==> config.mk <==
export PLATFORM = ihp-sg13g2
export DESIGN_NAME = seq_alu
export DESIGN_NICKNAME = d
export VERILOG_FILES = /design/src/rtl/seq_alu_pkg.sv /design/src/rtl/seq_mult.sv /design/src/rtl/seq_alu.sv
export SDC_FILE = /design/constraint.sdc
export NUM_CORES = 1
export LEC_CHECK = 0
export BUFFER_PORTS_ARGS = -buffer_cell sg13g2_buf_1
export CAP_MARGIN = 20
export CORE_ASPECT_RATIO = 0.6
export CORE_MARGIN = 30
export CORE_UTILIZATION = 61
export CTS_CLUSTER_SIZE = 8
export DETAILED_ROUTE_END_ITERATION = 10
export PLACE_DENSITY = 0.95
export SLEW_MARGIN = 10
export SYNTH_ARGS = -nofsm -noshare
export SYNTH_HDL_FRONTEND = slang
export SYNTH_HIERARCHICAL = 1
export SYNTH_SLANG_ARGS = --single-unit
==> constraint.sdc <==
create_clock -name clk -period 2.6 [get_ports clk]
set_clock_uncertainty 0.2 [all_clocks]
set_input_delay 0.13 -clock clk [delete_from_list [all_inputs] [get_ports clk]]
set_output_delay 0.13 -clock clk [all_outputs]
set_load 0.02 [all_outputs]
==> src/rtl/seq_alu_pkg.sv <==
// Shared definitions for the sequential ALU: opcode encoding, handshake FSM
// states and the sizing helper for the multiplier iteration counter.
package seq_alu_pkg;

    localparam logic [2:0] OP_ADD  = 3'b000;
    localparam logic [2:0] OP_SUB  = 3'b001;
    localparam logic [2:0] OP_MUL  = 3'b010;
    localparam logic [2:0] OP_SHR  = 3'b011;
    localparam logic [2:0] OP_SHL  = 3'b100;
    localparam logic [2:0] OP_ANDR = 3'b101;
    localparam logic [2:0] OP_ORR  = 3'b110;
    localparam logic [2:0] OP_XORR = 3'b111;

    typedef enum logic [1:0] {
        ST_IDLE = 2'd0,
        ST_MUL  = 2'd1,
        ST_DONE = 2'd2
    } state_e;

    // Counter must hold 0..width-1 with a spare bit of headroom.
    function automatic int cnt_width(input int width);
        return $clog2(width) + 1;
    endfunction

endpackage

==> src/rtl/seq_mult.sv <==
// Iterative WIDTH x WIDTH unsigned shift-add multiplier. Operands are
// captured on start; WIDTH iterations follow. done is high during the final
// iteration and product then carries that iteration's result, so the caller
// can register the finished product on the same edge the last step retires.
module seq_mult
    import seq_alu_pkg::*;
#(
    parameter int WIDTH = 8
) (
    input  logic               clk,
    input  logic               rst_n,
    input  logic               start,
    input  logic [WIDTH-1:0]   a,
    input  logic [WIDTH-1:0]   b,
    output logic               done,
    output logic [2*WIDTH-1:0] product
);

    localparam int CW = cnt_width(WIDTH);
    localparam logic [CW-1:0] LAST = CW'(WIDTH - 1);

    logic [WIDTH-1:0]   mcand_q;
    logic [2*WIDTH-1:0] prod_q;
    logic [2*WIDTH-1:0] prod_d;
    logic [CW-1:0]      cnt_q;
    logic               run_q;
    logic [WIDTH:0]     acc_sum;

    // One shift-add step: lower half holds the remaining multiplier bits,
    // upper half accumulates; the carry of the add shifts back into the top.
    always_comb begin
        acc_sum = {1'b0, prod_q[2*WIDTH-1:WIDTH]}
                + (prod_q[0] ? {1'b0, mcand_q} : {(WIDTH+1){1'b0}});
        prod_d  = {acc_sum, prod_q[WIDTH-1:1]};
    end

    assign done    = run_q && (cnt_q == LAST);
    assign product = prod_d;

    // Operand capture on start, then one iteration per cycle until LAST.
    always_ff @(posedge clk or negedge rst_n) begin
        if (!rst_n) begin
            mcand_q <= '0;
            prod_q  <= '0;
            cnt_q   <= '0;
            run_q   <= 1'b0;
        end else if (start) begin
            mcand_q <= a;
            prod_q  <= {{WIDTH{1'b0}}, b};
            cnt_q   <= '0;
            run_q   <= 1'b1;
        end else if (run_q) begin
            prod_q <= prod_d;
            cnt_q  <= cnt_q + CW'(1);
            if (cnt_q == LAST) begin
                run_q <= 1'b0;
            end
        end
    end

endmodule

==> src/rtl/seq_alu.sv <==
// Clocked ALU with valid/ready handshakes on both sides. Single-cycle ops are
// registered straight into the result; MUL is handed to seq_mult and the FSM
// waits for it. One operation is in flight at a time.
module seq_alu
    import seq_alu_pkg::*;
#(
    parameter int WIDTH = 8
) (
    input  logic               clk,
    input  logic               rst_n,
    input  logic               in_valid,
    output logic               in_ready,
    input  logic [WIDTH-1:0]   a,
    input  logic [WIDTH-1:0]   b,
    input  logic [2:0]         opcode,
    output logic               out_valid,
    input  logic               out_ready,
    output logic [2*WIDTH-1:0] out,
    output logic               cout,
    output logic               zero,
    output logic               busy
);

    state_e             state_q, state_d;
    logic [2*WIDTH-1:0] out_q, out_d;
    logic               cout_q, cout_d;
    logic               zero_q, zero_d;

    logic               accept;
    logic               issue;
    logic               mult_start;
    logic               mult_done;
    logic [2*WIDTH-1:0] mult_product;
    logic [2*WIDTH-1:0] alu_out;
    logic               alu_cout;
    logic [WIDTH:0]     add_sum;
    logic [WIDTH:0]     sub_diff;

    // Ready in IDLE, or in DONE when the pending result drains this cycle.
    assign in_ready  = rst_n && ((state_q == ST_IDLE) ||
                                 ((state_q == ST_DONE) && out_ready));
    assign accept    = in_valid && in_ready;
    assign out_valid = (state_q == ST_DONE);
    assign busy      = (state_q == ST_MUL);
    assign out       = out_q;
    assign cout      = cout_q;
    assign zero      = zero_q;

    seq_mult #(
        .WIDTH(WIDTH)
    ) u_mult (
        .clk    (clk),
        .rst_n  (rst_n),
        .start  (mult_start),
        .a      (a),
        .b      (b),
        .done   (mult_done),
        .product(mult_product)
    );

    // Single-cycle operations; MUL yields nothing here.
    always_comb begin
        add_sum  = {1'b0, a} + {1'b0, b};
        sub_diff = {1'b0, a} - {1'b0, b};
        alu_out  = '0;
        alu_cout = 1'b0;
        case (opcode)
            OP_ADD: begin
                alu_out[WIDTH:0] = add_sum;
                alu_cout         = add_sum[WIDTH];
            end
            OP_SUB: begin
                alu_out[WIDTH-1:0] = sub_diff[WIDTH-1:0];
                alu_cout           = sub_diff[WIDTH];
            end
            OP_SHR:  alu_out  = {b >> 1, a >> 1};
            OP_SHL:  alu_out  = {b << 1, a << 1};
            OP_ANDR: alu_cout = (&a) & (&b);
            OP_ORR:  alu_cout = (|a) | (|b);
            OP_XORR: alu_cout = (^a) ^ (^b);
            default: ;
        endcase
    end

    // Next-state and result capture; an accept in DONE follows IDLE rules.
    always_comb begin
        state_d    = state_q;
        out_d      = out_q;
        cout_d     = cout_q;
        zero_d     = zero_q;
        mult_start = 1'b0;
        issue      = 1'b0;
        case (state_q)
            ST_IDLE: issue = accept;
            ST_MUL: begin
                if (mult_done) begin
                    out_d   = mult_product;
                    cout_d  = 1'b0;
                    zero_d  = (mult_product == '0);
                    state_d = ST_DONE;
                end
            end
            ST_DONE: begin
                if (out_ready) begin
                    state_d = ST_IDLE;
                    issue   = accept;
                end
            end
            default: state_d = ST_IDLE;
        endcase
        if (issue) begin
            if (opcode == OP_MUL) begin
                mult_start = 1'b1;
                state_d    = ST_MUL;
            end else begin
                out_d   = alu_out;
                cout_d  = alu_cout;
                zero_d  = (alu_out == '0);
                state_d = ST_DONE;
            end
        end
    end

    // State and result registers; reset drops any in-flight operation.
    always_ff @(posedge clk or negedge rst_n) begin
        if (!rst_n) begin
            state_q <= ST_IDLE;
            out_q   <= '0;
            cout_q  <= 1'b0;
            zero_q  <= 1'b1;
        end else begin
            state_q <= state_d;
            out_q   <= out_d;
            cout_q  <= cout_d;
            zero_q  <= zero_d;
        end
    end

endmodule

==> reports/results.tsv, run 1 <==
stage	metric	value	unit
run_status	status	finished, final reports clean	
place	routability congestion estimate	0.5503	
floorplan	I/O Pins	44	
power	sw frac	33.02	%
detailed_routing	router iterations before antenna repair	4	
synth	cells after synthesis	521	
floorplan	initial core utilization	62.09	%
clock_network	CTS clock-pin slew for the worst setup and hold paths	30	ps
power	leakage power	283.2	nW
critical_path	critical path endpoint category	flop	
synth	post-synth cell types	34	
critical_path	Critical Path Fanout Max	7	
timing	RSZ-0062 raised after global routing	no	
clock_network	CTS tree	built	
timing	Final Hold Viols	0	
clock_network	CTS Buffer Depth	2	
place	DP Worst Slack	393.3	ps
floorplan	Die Y-Extent	144.2	um
critical_path	crit path max-delay cell type	a221oi_1	
synth	post-synth top area share	33.29	%
synth	Synth area leaders	dfrbpq_1, o21ai_1, nand2_1	
cells_and_area	ratio of cells with drive above 1 in the final layout	3.918	%
timing	final setup margin	338.0	ps
global_routing	Congestion Overflow GR	0	
synth	ys flop type	dfrbpq_1	
detailed_routing	Metal4 WL post-DR	1216	um
clock_network	total CTS buffers	9	
timing	Final period util	87.00	%
floorplan	site row count	22	
global_routing	vias in the first global route	4069	
clock_network	Skew-Pair Late Insertion Delay	180	ps
floorplan	Tap Cells	0	
min_path	worst hold path type	in -> reg	
critical_path	largest stage delay on the critical path	350	ps
floorplan	DIE WIDTH	200.4	um
timing	fin. max-slew vios	0	
critical_path	CP cell instances	a21o_1 > a221oi_1 > nor3_1 > nor4_2 > nor3_1 > nand2b_1 > nor4_1 > nand4_1 > nor2b_1 > a21oi_1 > a22oi_1	
global_routing	all-layer global routing usage	8.026	%
detailed_routing	DR WL Metal3	8804	um
detailed_routing	vias post-DR	4296	
cells_and_area	Layout area overhead	6.843	%
detailed_routing	Antenna Nets Post-Route	0	
cells_and_area	Layout Nets	605	
detailed_routing	Starting DRT DRC Count	439	
detailed_routing	Routed Metal2 length	7607	um
synth	Synthesized Nets	544	
detailed_routing	Top Metal Used	Metal5	
critical_path	CP delay by family, top	simple AND/OR/NAND/NOR gates	
timing	fin crit period	2262	ps
critical_path	Req. time, crit path	2450	ps
power	VDD IR max	4.850	mV
global_routing	initial antenna violation count	0	
timing	final setup TNS	0	ps
place	IO buf count	43	
power	Flop pwr share	50.8	%
job	total of max-cap violations	0	
synth	Post-Syn Area per Cell	13.84	um^2
global_routing	first-pass GRT wire length	27120	um
critical_path	WP buf/inv	0	
critical_path	Worst setup SP type	flop	
power	pwr dens	392.3	nW/um^2
critical_path	crit path kind	reg -> reg	
detailed_routing	vias per cell	7.319	
synth	register area share after synthesis	33.29	%
synth	#FFs+latches synth	49	
floorplan	die area	28900	um^2
detailed_routing	DRC viols	0	
power	internal power	0.002025	W
cells_and_area	Antenna Cells	0	
min_path	worst hold path depth	2	
floorplan	CORE AREA	11620	um^2
critical_path	arrival time at the worst endpoint	2110	ps
timing	Final Setup Violations	0	
timing	actual slew at the worst max-slew pin	404.6	ps
timing	max-fanout violation count	0	
global_routing	largest net degree at the start of global routing	9	
power	P_sw	0.0009981	W
synth	synth warn	4	
clock_network	post-CTS setup repair buffer count	0	
critical_path	Top cell by count, worst path	nor3_1	
detailed_routing	DR WL/cell	30.37	um
timing	Max-slew headroom	83.87	%
place	HPWL after DPL	14530	um
detailed_routing	Total Wirelength	17830	um
synth	leading area contributor after synthesis	dfrbpq_1	
critical_path	Crit path depth	11	
clock_network	root buf cell	buf_8	
power	Clock Power Share	15.7	%
power	Logic pwr share	33.6	%
clock_network	TritonCTS Sinks	49	
clock_network	H-tree Lvls	3	
critical_path	R2R cell count	11	
timing	FMAX	442.1	MHz
synth	cell area after synthesis	7212	um^2
[cell families (layout without fill, tap and decap cells)]
group,count (synthesis),count (layout),synth area share (%)
and+or+nand+nor,202,202,24.91
AOI/OAI and AO/OA,144,144,20.67
muxes,24,24,6.038
xor gates and xnor gates,36,36,7.246
buffers and inverters,66,132,7.850
DFF,49,49,33.29
[state kept, by name (all words and copies together), names as in the netlist]
signal,count
out,16
u_mult/prod_q,16
u_mult/mcand_q,8
u_mult/cnt_q,4
state_q,2
cout,1
u_mult/run_q,1
zero,1
[power by group through the flow]
stage | clock [W] | combinational, W | sequential (W)
5_1_grt | 0.000504 | 0.00110 | 0.00155
2_1_floorplan | 0 | 0.000743 | 0.00151
6_report | 0.000474 | 0.00101 | 0.00153
3_3_place_gp | 0 | 0.000931 | 0.00153
3_5_place_dp | 0 | 0.000986 | 0.00154
4_1_cts | 0.000475 | 0.000993 | 0.00153
[through the flow]
stage                     cells  power [W]  util [%]  hold slack, ps  instance area [um^2]
after floorplan             521   0.002249         -           27.01                  7212
after detailed placement    570   0.002526     64.04           123.6                  7439
final                       587   0.003023     66.34           20.78                  7706
after CTS                   587   0.002997     66.34           7.433                  7706
after global placement      570   0.002458     64.04           114.7                  7439
after global routing        587   0.003153     66.34           12.08                  7706
[worst register-to-register path, stage delays in order, from the launching register on]
cell      delay, ps
dfrbpq_1        230
a21o_1          160
a221oi_1        350
nor3_1          170
nor4_2          180
nor3_1           80
nand2b_1        120
nor4_1          240
nand4_1         160
nor2b_1         100
a21oi_1          70
a22oi_1          60
[per-layer routing]
metal	vias to the layer above	global-route usage, %
Metal5	-	0
Metal4	18	0.4470
Metal3	279	14.71
Metal2	2002	17.15
Metal1	1997	-
[placed cells by master, fill, tap and decap left out, types with 4 or more instances in the layout]
cell type  count
a21o_1        12
a21oi_1       35
a221oi_1      18
a22oi_1       15
and2_1        13
buf_1         84
buf_8          9
dfrbpq_1      49
inv_1         33
mux2_1        24
nand2_1       60
nand2b_1      14
nand3_1       18
nand4_1        7
nor2_1        25
nor2b_1       19
nor3_1        14
nor3_2         4
nor4_1        10
o21ai_1       61
or2_1          6
or3_1          4
xnor2_1       26
xor2_1        10
[path summary, 6_finish.rpt]
path,end,startpoint,slack (ps)
worst max-delay path,zero$_DFF_PN1_,u_mult/prod_q[8]$_DFFE_PN0P_,340
worst min-delay path,u_mult/mcand_q[1]$_DFFE_PN0P_,a[1],20
worst max register to register,zero$_DFF_PN1_,u_mult/prod_q[8]$_DFFE_PN0P_,340
worst min register to register,cout$_DFF_PN0_,cout$_DFF_PN0_,130
max in group asynchronous,out[0]$_DFF_PN0_,rst_n,1410
min in group asynchronous,u_mult/mcand_q[4]$_DFFE_PN0P_,rst_n,70
[cell usage after synthesis (15+ instances only)]
library cell / instances
nor2_1: 25
dfrbpq_1: 49
a22oi_1: 15
o21ai_1: 61
xnor2_1: 26
buf_1: 28
a221oi_1: 18
nor2b_1: 19
inv_1: 26
mux2_1: 24
nand3_1: 18
a21oi_1: 35
nand2_1: 60
[final cells by class]
class,instances,area [um^2]
Sequential cell,49,2400
Clock buffer,9,212.3
Inverter,28,156.0
Fill cell,593,3910
Timing Repair Buffer,88,653.2
Multi-Input combinational cell,406,4246
Clock inverter,7,38.10
[what timing repair did]
action,in CTS,in global routing
resized for setup,0,0
hold buffers,1,0
hold endpoints to repair,1,0
No activity file was read; power rests on OpenSTA's default activity.
==> run 2: changes to the inputs <==
--- a/config.mk
+++ b/config.mk
@@ -12,7 +12,7 @@
 export CORE_UTILIZATION = 61
 export CTS_CLUSTER_SIZE = 8
 export DETAILED_ROUTE_END_ITERATION = 10
-export PLACE_DENSITY = 0.95
+export PLACE_DENSITY = 0.83
 export SLEW_MARGIN = 10
 export SYNTH_ARGS = -nofsm -noshare
 export SYNTH_HDL_FRONTEND = slang
==> run 2 against run 1 <==
Final cell count rose by 0.34%; global-route usage shrank 0.073 points; routed wire length down 0.89%; clock power shrank 2%; critical path type is now in -> reg; critical endpoint unchanged; largest cell class unchanged.
==> reports/results.tsv, run 2 (synthesis results as in run 1) <==
stage	metric	value	unit
clock_network	TritonCTS Sinks	49	
clock_network	CTS clock-pin slew for the worst setup and hold paths	30	ps
power	P_sw	0.0009925	W
global_routing	initial antenna violation count	0	
clock_network	CTS Buffer Depth	2	
job	total of max-cap violations	0	
cells_and_area	Layout area overhead	7.245	%
detailed_routing	router iterations before antenna repair	4	
detailed_routing	vias post-DR	4190	
critical_path	Worst setup SP type	input port	
floorplan	die area	28900	um^2
critical_path	WP buf/inv	3	
critical_path	crit path kind	in -> reg	
cells_and_area	Layout Nets	607	
clock_network	CTS tree	built	
timing	Final period util	90.95	%
clock_network	root buf cell	buf_8	
power	Flop pwr share	50.9	%
place	HPWL after DPL	14120	um
clock_network	post-CTS sizing	0	
cells_and_area	Antenna Cells	0	
timing	FMAX	422.9	MHz
critical_path	Critical Path Fanout Max	6	
detailed_routing	vias per cell	7.114	
power	sw frac	32.87	%
floorplan	CORE AREA	11620	um^2
critical_path	crit path max-delay cell type	dlygate4sd3_1	
detailed_routing	Starting DRT DRC Count	441	
timing	fin crit period	2365	ps
timing	max-fanout violation count	0	
critical_path	CP cell instances	dlygate4sd3_1 > buf_1 > buf_1 > nand2_1 > a221oi_1 > a21oi_1 > a21oi_2 > xnor2_1 > a221oi_1 > nand4_1 > nor3_2 > a22oi_1	
cells_and_area	most common cell after layout, fill and taps aside	buf_1	
cells_and_area	FILL cells	612	
cells_and_area	most frequent cells in the layout	buf_1, o21ai_1, nand2_1	
detailed_routing	Metal4 WL post-DR	799	um
critical_path	CP delay by family, top	compound AO/OA/AOI/OAI gates	
floorplan	Tap Cells	0	
place	routability congestion estimate	0.5330	
timing	final setup TNS	0	ps
floorplan	initial core utilization	62.09	%
detailed_routing	Routed Metal2 length	8000	um
floorplan	Die Y-Extent	144.2	um
critical_path	largest stage delay on the critical path	340	ps
detailed_routing	DR WL Metal3	8782	um
clock_network	total CTS buffers	9	
place	IO buf count	43	
detailed_routing	Total Wirelength	17670	um
global_routing	Congestion Overflow GR	0	
detailed_routing	DR WL/cell	30.00	um
detailed_routing	DRC viols	0	
global_routing	vias in the first global route	4134	
critical_path	critical path endpoint category	flop	
power	VDD IR max	3.911	mV
clock_network	H-tree Lvls	3	
timing	Final Setup Violations	0	
timing	Final Hold Viols	0	
power	leakage power	275.9	nW
run_status	status	finished, final reports clean	
timing	RSZ-0062 raised after global routing	no	
power	internal power	0.002027	W
floorplan	site row count	22	
timing	WHS	14.85	ps
critical_path	Req. time, crit path	2450	ps
floorplan	DIE WIDTH	200.4	um
global_routing	first-pass GRT wire length	27240	um
timing	Max-slew headroom	83.35	%
power	pwr dens	390.4	nW/um^2
critical_path	arrival time at the worst endpoint	2210	ps
clock_network	Skew-Pair Late Insertion Delay	180	ps
global_routing	all-layer global routing usage	7.953	%
min_path	worst hold path type	in -> reg	
timing	fin. max-slew vios	0	
floorplan	I/O Pins	44	
power	Clock Power Share	15.4	%
power	Logic pwr share	33.7	%
global_routing	largest net degree at the start of global routing	9	
timing	actual slew at the worst max-slew pin	417.5	ps
detailed_routing	Antenna Nets Post-Route	0	
cells_and_area	ratio of cells with drive above 1 in the final layout	3.565	%
clock_network	hold_buf cts	3	
clock_network	post-CTS setup repair buffer count	0	
## run 2: changes by cell type in the layout (fill, tap and decap cells not counted)
| cell | change |
|---|---|
| dlygate4sd3_1 | +2 |
| buf_2 | -2 |
| buf_1 | +2 |
## run 2: final cells by class
cell class,instances,area [um^2],share of cell area [%]
sequential,49,2400,31.03
timing repair buffer,90,682.2,8.820
inverter,28,156.0,2.017
clock inverter,7,38.10,0.4926
clock buffer,9,212.3,2.745
multi-input combinational,406,4246,54.89
## run 2: per-stage QoR
stage / worst slack, ps / utilization [%] / cell area, um^2 / std cells / total power, W
2_1_floorplan: 790.6 / - / 7212 / 521 / 0.002249
3_3_place_gp: 458.7 / 64.01 / 7435 / 570 / 0.002471
3_5_place_dp: 403.5 / 64.01 / 7435 / 570 / 0.002525
4_1_cts: 336.3 / 66.59 / 7735 / 589 / 0.002993
5_1_grt: 202.5 / 66.59 / 7735 / 589 / 0.003150
6_report: 235.3 / 66.59 / 7735 / 589 / 0.003019
## run 2: routing by layer
metal	track usage (%)	share of wire [%]
Metal3	14.48	50
Metal2	17.51	45
Metal5	0	0.50
Metal4	0.04470	4.5
## run 2: path summary, 6_finish.rpt
check	startpoint	to	slack (ps)	cells past startpoint
min in group asynchronous	rst_n	out[13]$_DFF_PN0_	20	1
min reg2reg	cout$_DFF_PN0_	cout$_DFF_PN0_	140	2
min	b[6]	u_mult/prod_q[6]$_DFFE_PN0P_	10	3
max in group asynchronous	rst_n	u_mult/prod_q[3]$_DFFE_PN0P_	1590	3
max	a[2]	zero$_DFF_PN1_	240	12
max reg2reg	u_mult/prod_q[8]$_DFFE_PN0P_	zero$_DFF_PN1_	340	11
## run 2: power by group through the flow
stage	Clock, W	Combinational, W	Sequential [W]
2_1_floorplan	0	0.000743	0.00151
3_3_place_gp	0	0.000944	0.00153
3_5_place_dp	0	0.000984	0.00154
4_1_cts	0.000467	0.000995	0.00153
5_1_grt	0.000494	0.00110	0.00156
6_report	0.000464	0.00102	0.00154
## run 2: worst min-delay path, stage by stage
cell and delay [ps]:
buf_1 110, nand2_1 70, o21ai_1 50
==> run 3: changes to the inputs <==
==> constraint.sdc (replaced) <==
create_clock -name clk -period 2.6 [get_ports clk]
set_clock_uncertainty 0.2 [all_clocks]
set_input_delay 0.26 -clock clk [delete_from_list [all_inputs] [get_ports clk]]
set_output_delay 0.26 -clock clk [all_outputs]
set_load 0.02 [all_outputs]
==> run 3 against run 2 <==
First-iteration DRC count shrank 15%; fmax grew 7.2%; final cell count shrank 0.34%; sequential cell count is the same; largest cell class unchanged.
==> reports/results.tsv, run 3 (synthesis results as in run 1) <==
stage	metric	value	unit
global_routing	vias in the first global route	4115	
critical_path	critical path endpoint category	flop	
critical_path	Req. time, crit path	2450	ps
global_routing	first-pass GRT wire length	27090	um
timing	actual slew at the worst max-slew pin	387.5	ps
timing	final setup margin	393.7	ps
timing	Final Hold Viols	0	
critical_path	crit path kind	reg -> reg	
critical_path	Worst setup SP type	flop	
clock_network	post-CTS sizing	0	
timing	fin. max-slew vios	0	
cells_and_area	most common cell after layout, fill and taps aside	buf_1	
cells_and_area	Layout Nets	605	
timing	Max-slew headroom	84.55	%
floorplan	initial core utilization	62.09	%
place	HPWL after DPL	14210	um
run_status	status	finished, final reports clean	
clock_network	root buf cell	buf_8	
power	internal power	0.002024	W
detailed_routing	router iterations before antenna repair	5	
clock_network	CTS tree	built	
clock_network	CTS clock-pin slew for the worst setup and hold paths	30	ps
detailed_routing	Total Wirelength	17510	um
clock_network	hold_buf cts	0	
place	DP Worst Slack	353.7	ps
clock_network	Skew-Pair Late Insertion Delay	180	ps
clock_network	TritonCTS Sinks	49	
critical_path	largest stage delay on the critical path	310	ps
clock_network	post-CTS setup repair buffer count	0	
power	Flop pwr share	51.2	%
power	Logic pwr share	33.4	%
power	VDD IR max	6.049	mV
detailed_routing	Starting DRT DRC Count	376	
floorplan	die area	28900	um^2
clock_network	H-tree Lvls	3	
place	IO buf count	43	
timing	final setup TNS	0	ps
detailed_routing	DRC viols	0	
global_routing	Congestion Overflow GR	0	
critical_path	Critical Path Fanout Max	7	
global_routing	largest net degree at the start of global routing	9	
floorplan	DIE WIDTH	200.4	um
power	Total Power	0.003006	W
timing	fin crit period	2206	ps
floorplan	site row count	22	
cells_and_area	most frequent cells in the layout	buf_1, o21ai_1, nand2_1	
critical_path	WP buf/inv	0	
cells_and_area	ratio of cells with drive above 1 in the final layout	3.407	%
timing	Final period util	84.86	%
clock_network	CTS Buffer Depth	2	
global_routing	all-layer global routing usage	7.949	%
timing	Final Setup Violations	0	
clock_network	total CTS buffers	9	
critical_path	flop2flop setup slack	390	ps
critical_path	crit path max-delay cell type	a221oi_1	
timing	FMAX	453.3	MHz
floorplan	I/O Pins	44	
power	P_sw	0.0009811	W
power	sw frac	32.64	%
detailed_routing	vias post-DR	4135	
floorplan	CORE AREA	11620	um^2
detailed_routing	Antenna Nets Post-Route	0	
job	total of max-cap violations	0	
power	leakage power	281.1	nW
floorplan	Tap Cells	0	
timing	RSZ-0062 raised after global routing	no	
power	pwr dens	390.8	nW/um^2
detailed_routing	DR WL Metal3	8929	um
critical_path	CP delay by family, top	compound AO/OA/AOI/OAI gates	
critical_path	CP cell instances	a21o_1 > a221oi_1 > o21ai_1 > nand2b_2 > nand2_1 > xnor2_1 > nor4_1 > nand4_1 > nor2b_1 > a21oi_1 > a22oi_1	
cells_and_area	Antenna Cells	0	
critical_path	arrival time at the worst endpoint	2050	ps
detailed_routing	Routed Metal2 length	7688	um
detailed_routing	DR WL/cell	29.83	um
detailed_routing	vias per cell	7.044	
timing	max-fanout violation count	0	
place	placed cell areas	7441	um^2
place	routability congestion estimate	0.5425	
detailed_routing	Metal4 WL post-DR	791	um
cells_and_area	Layout area overhead	6.641	%
power	Clock Power Share	15.4	%
floorplan	Die Y-Extent	144.2	um
min_path	worst hold path type	in -> reg	
cells_and_area	Final Cell Area	7691	um^2
cells_and_area	Util after Layout	66.21	%
global_routing	initial antenna violation count	0	
-- run 3: changes by cell type in the layout (fill, tap and decap cells not counted) --
cell | before | now
buf_2 | 1 | 0
dlygate4sd3_1 | 3 | 0
buf_1 | 86 | 88
-- run 3: power by group through the flow --
stage	logic, W	clock network [W]	registers, W
2_1_floorplan	0.000743	0	0.00151
3_3_place_gp	0.000947	0	0.00153
3_5_place_dp	0.000979	0	0.00154
4_1_cts	0.000987	0.000469	0.00154
5_1_grt	0.00110	0.000489	0.00156
6_report	0.00100	0.000463	0.00154
-- run 3: per-layer routing --
layer	up-vias	global-route usage (%)	part of all wire [%]
Metal5	-	0	0.57
Metal4	12	0.01490	4.5
Metal3	212	14.89	51
Metal2	1915	17.01	44
Metal1	1996	-	-
-- run 3: area by class of cell --
type | instances | area [um^2]
inverters | 28 | 156.0
repair buffers | 88 | 638.7
flip-flops and latches | 49 | 2400
multi-input cells | 406 | 4246
clock buffers | 9 | 212.3
clock inverters | 7 | 38.10
fillers | 606 | 3925
-- run 3: path summary, 6_finish.rpt --
check                                              startpoint                             to  cells after the start
worst min-delay path                                     a[2]  u_mult/mcand_q[2]$_DFFE_PN0P_                      3
worst max-delay path             u_mult/prod_q[8]$_DFFE_PN0P_                 zero$_DFF_PN1_                     11
worst min register to register  u_mult/mcand_q[7]$_DFFE_PN0P_  u_mult/mcand_q[7]$_DFFE_PN0P_                      2
worst max register to register   u_mult/prod_q[8]$_DFFE_PN0P_                 zero$_DFF_PN1_                     11
max in group asynchronous                               rst_n              out[11]$_DFF_PN0_                      3
min in group asynchronous                               rst_n              out[12]$_DFF_PN0_                      1
-- run 3: tightest hold or removal path, stage by stage --
cell and delay [ps]:
buf_1 80, nand2_1 50, o21ai_1 40
-- run 3: through the flow --
| stage | hold slack, ps | std cells |
|---|---|---|
| final | 90.88 | 587 |
| after detailed placement | 124.0 | 571 |
| after CTS | 81.32 | 587 |
| after global routing | 98.01 | 587 |
| after global placement | 120.2 | 571 |
| after floorplan | 105.3 | 521 |
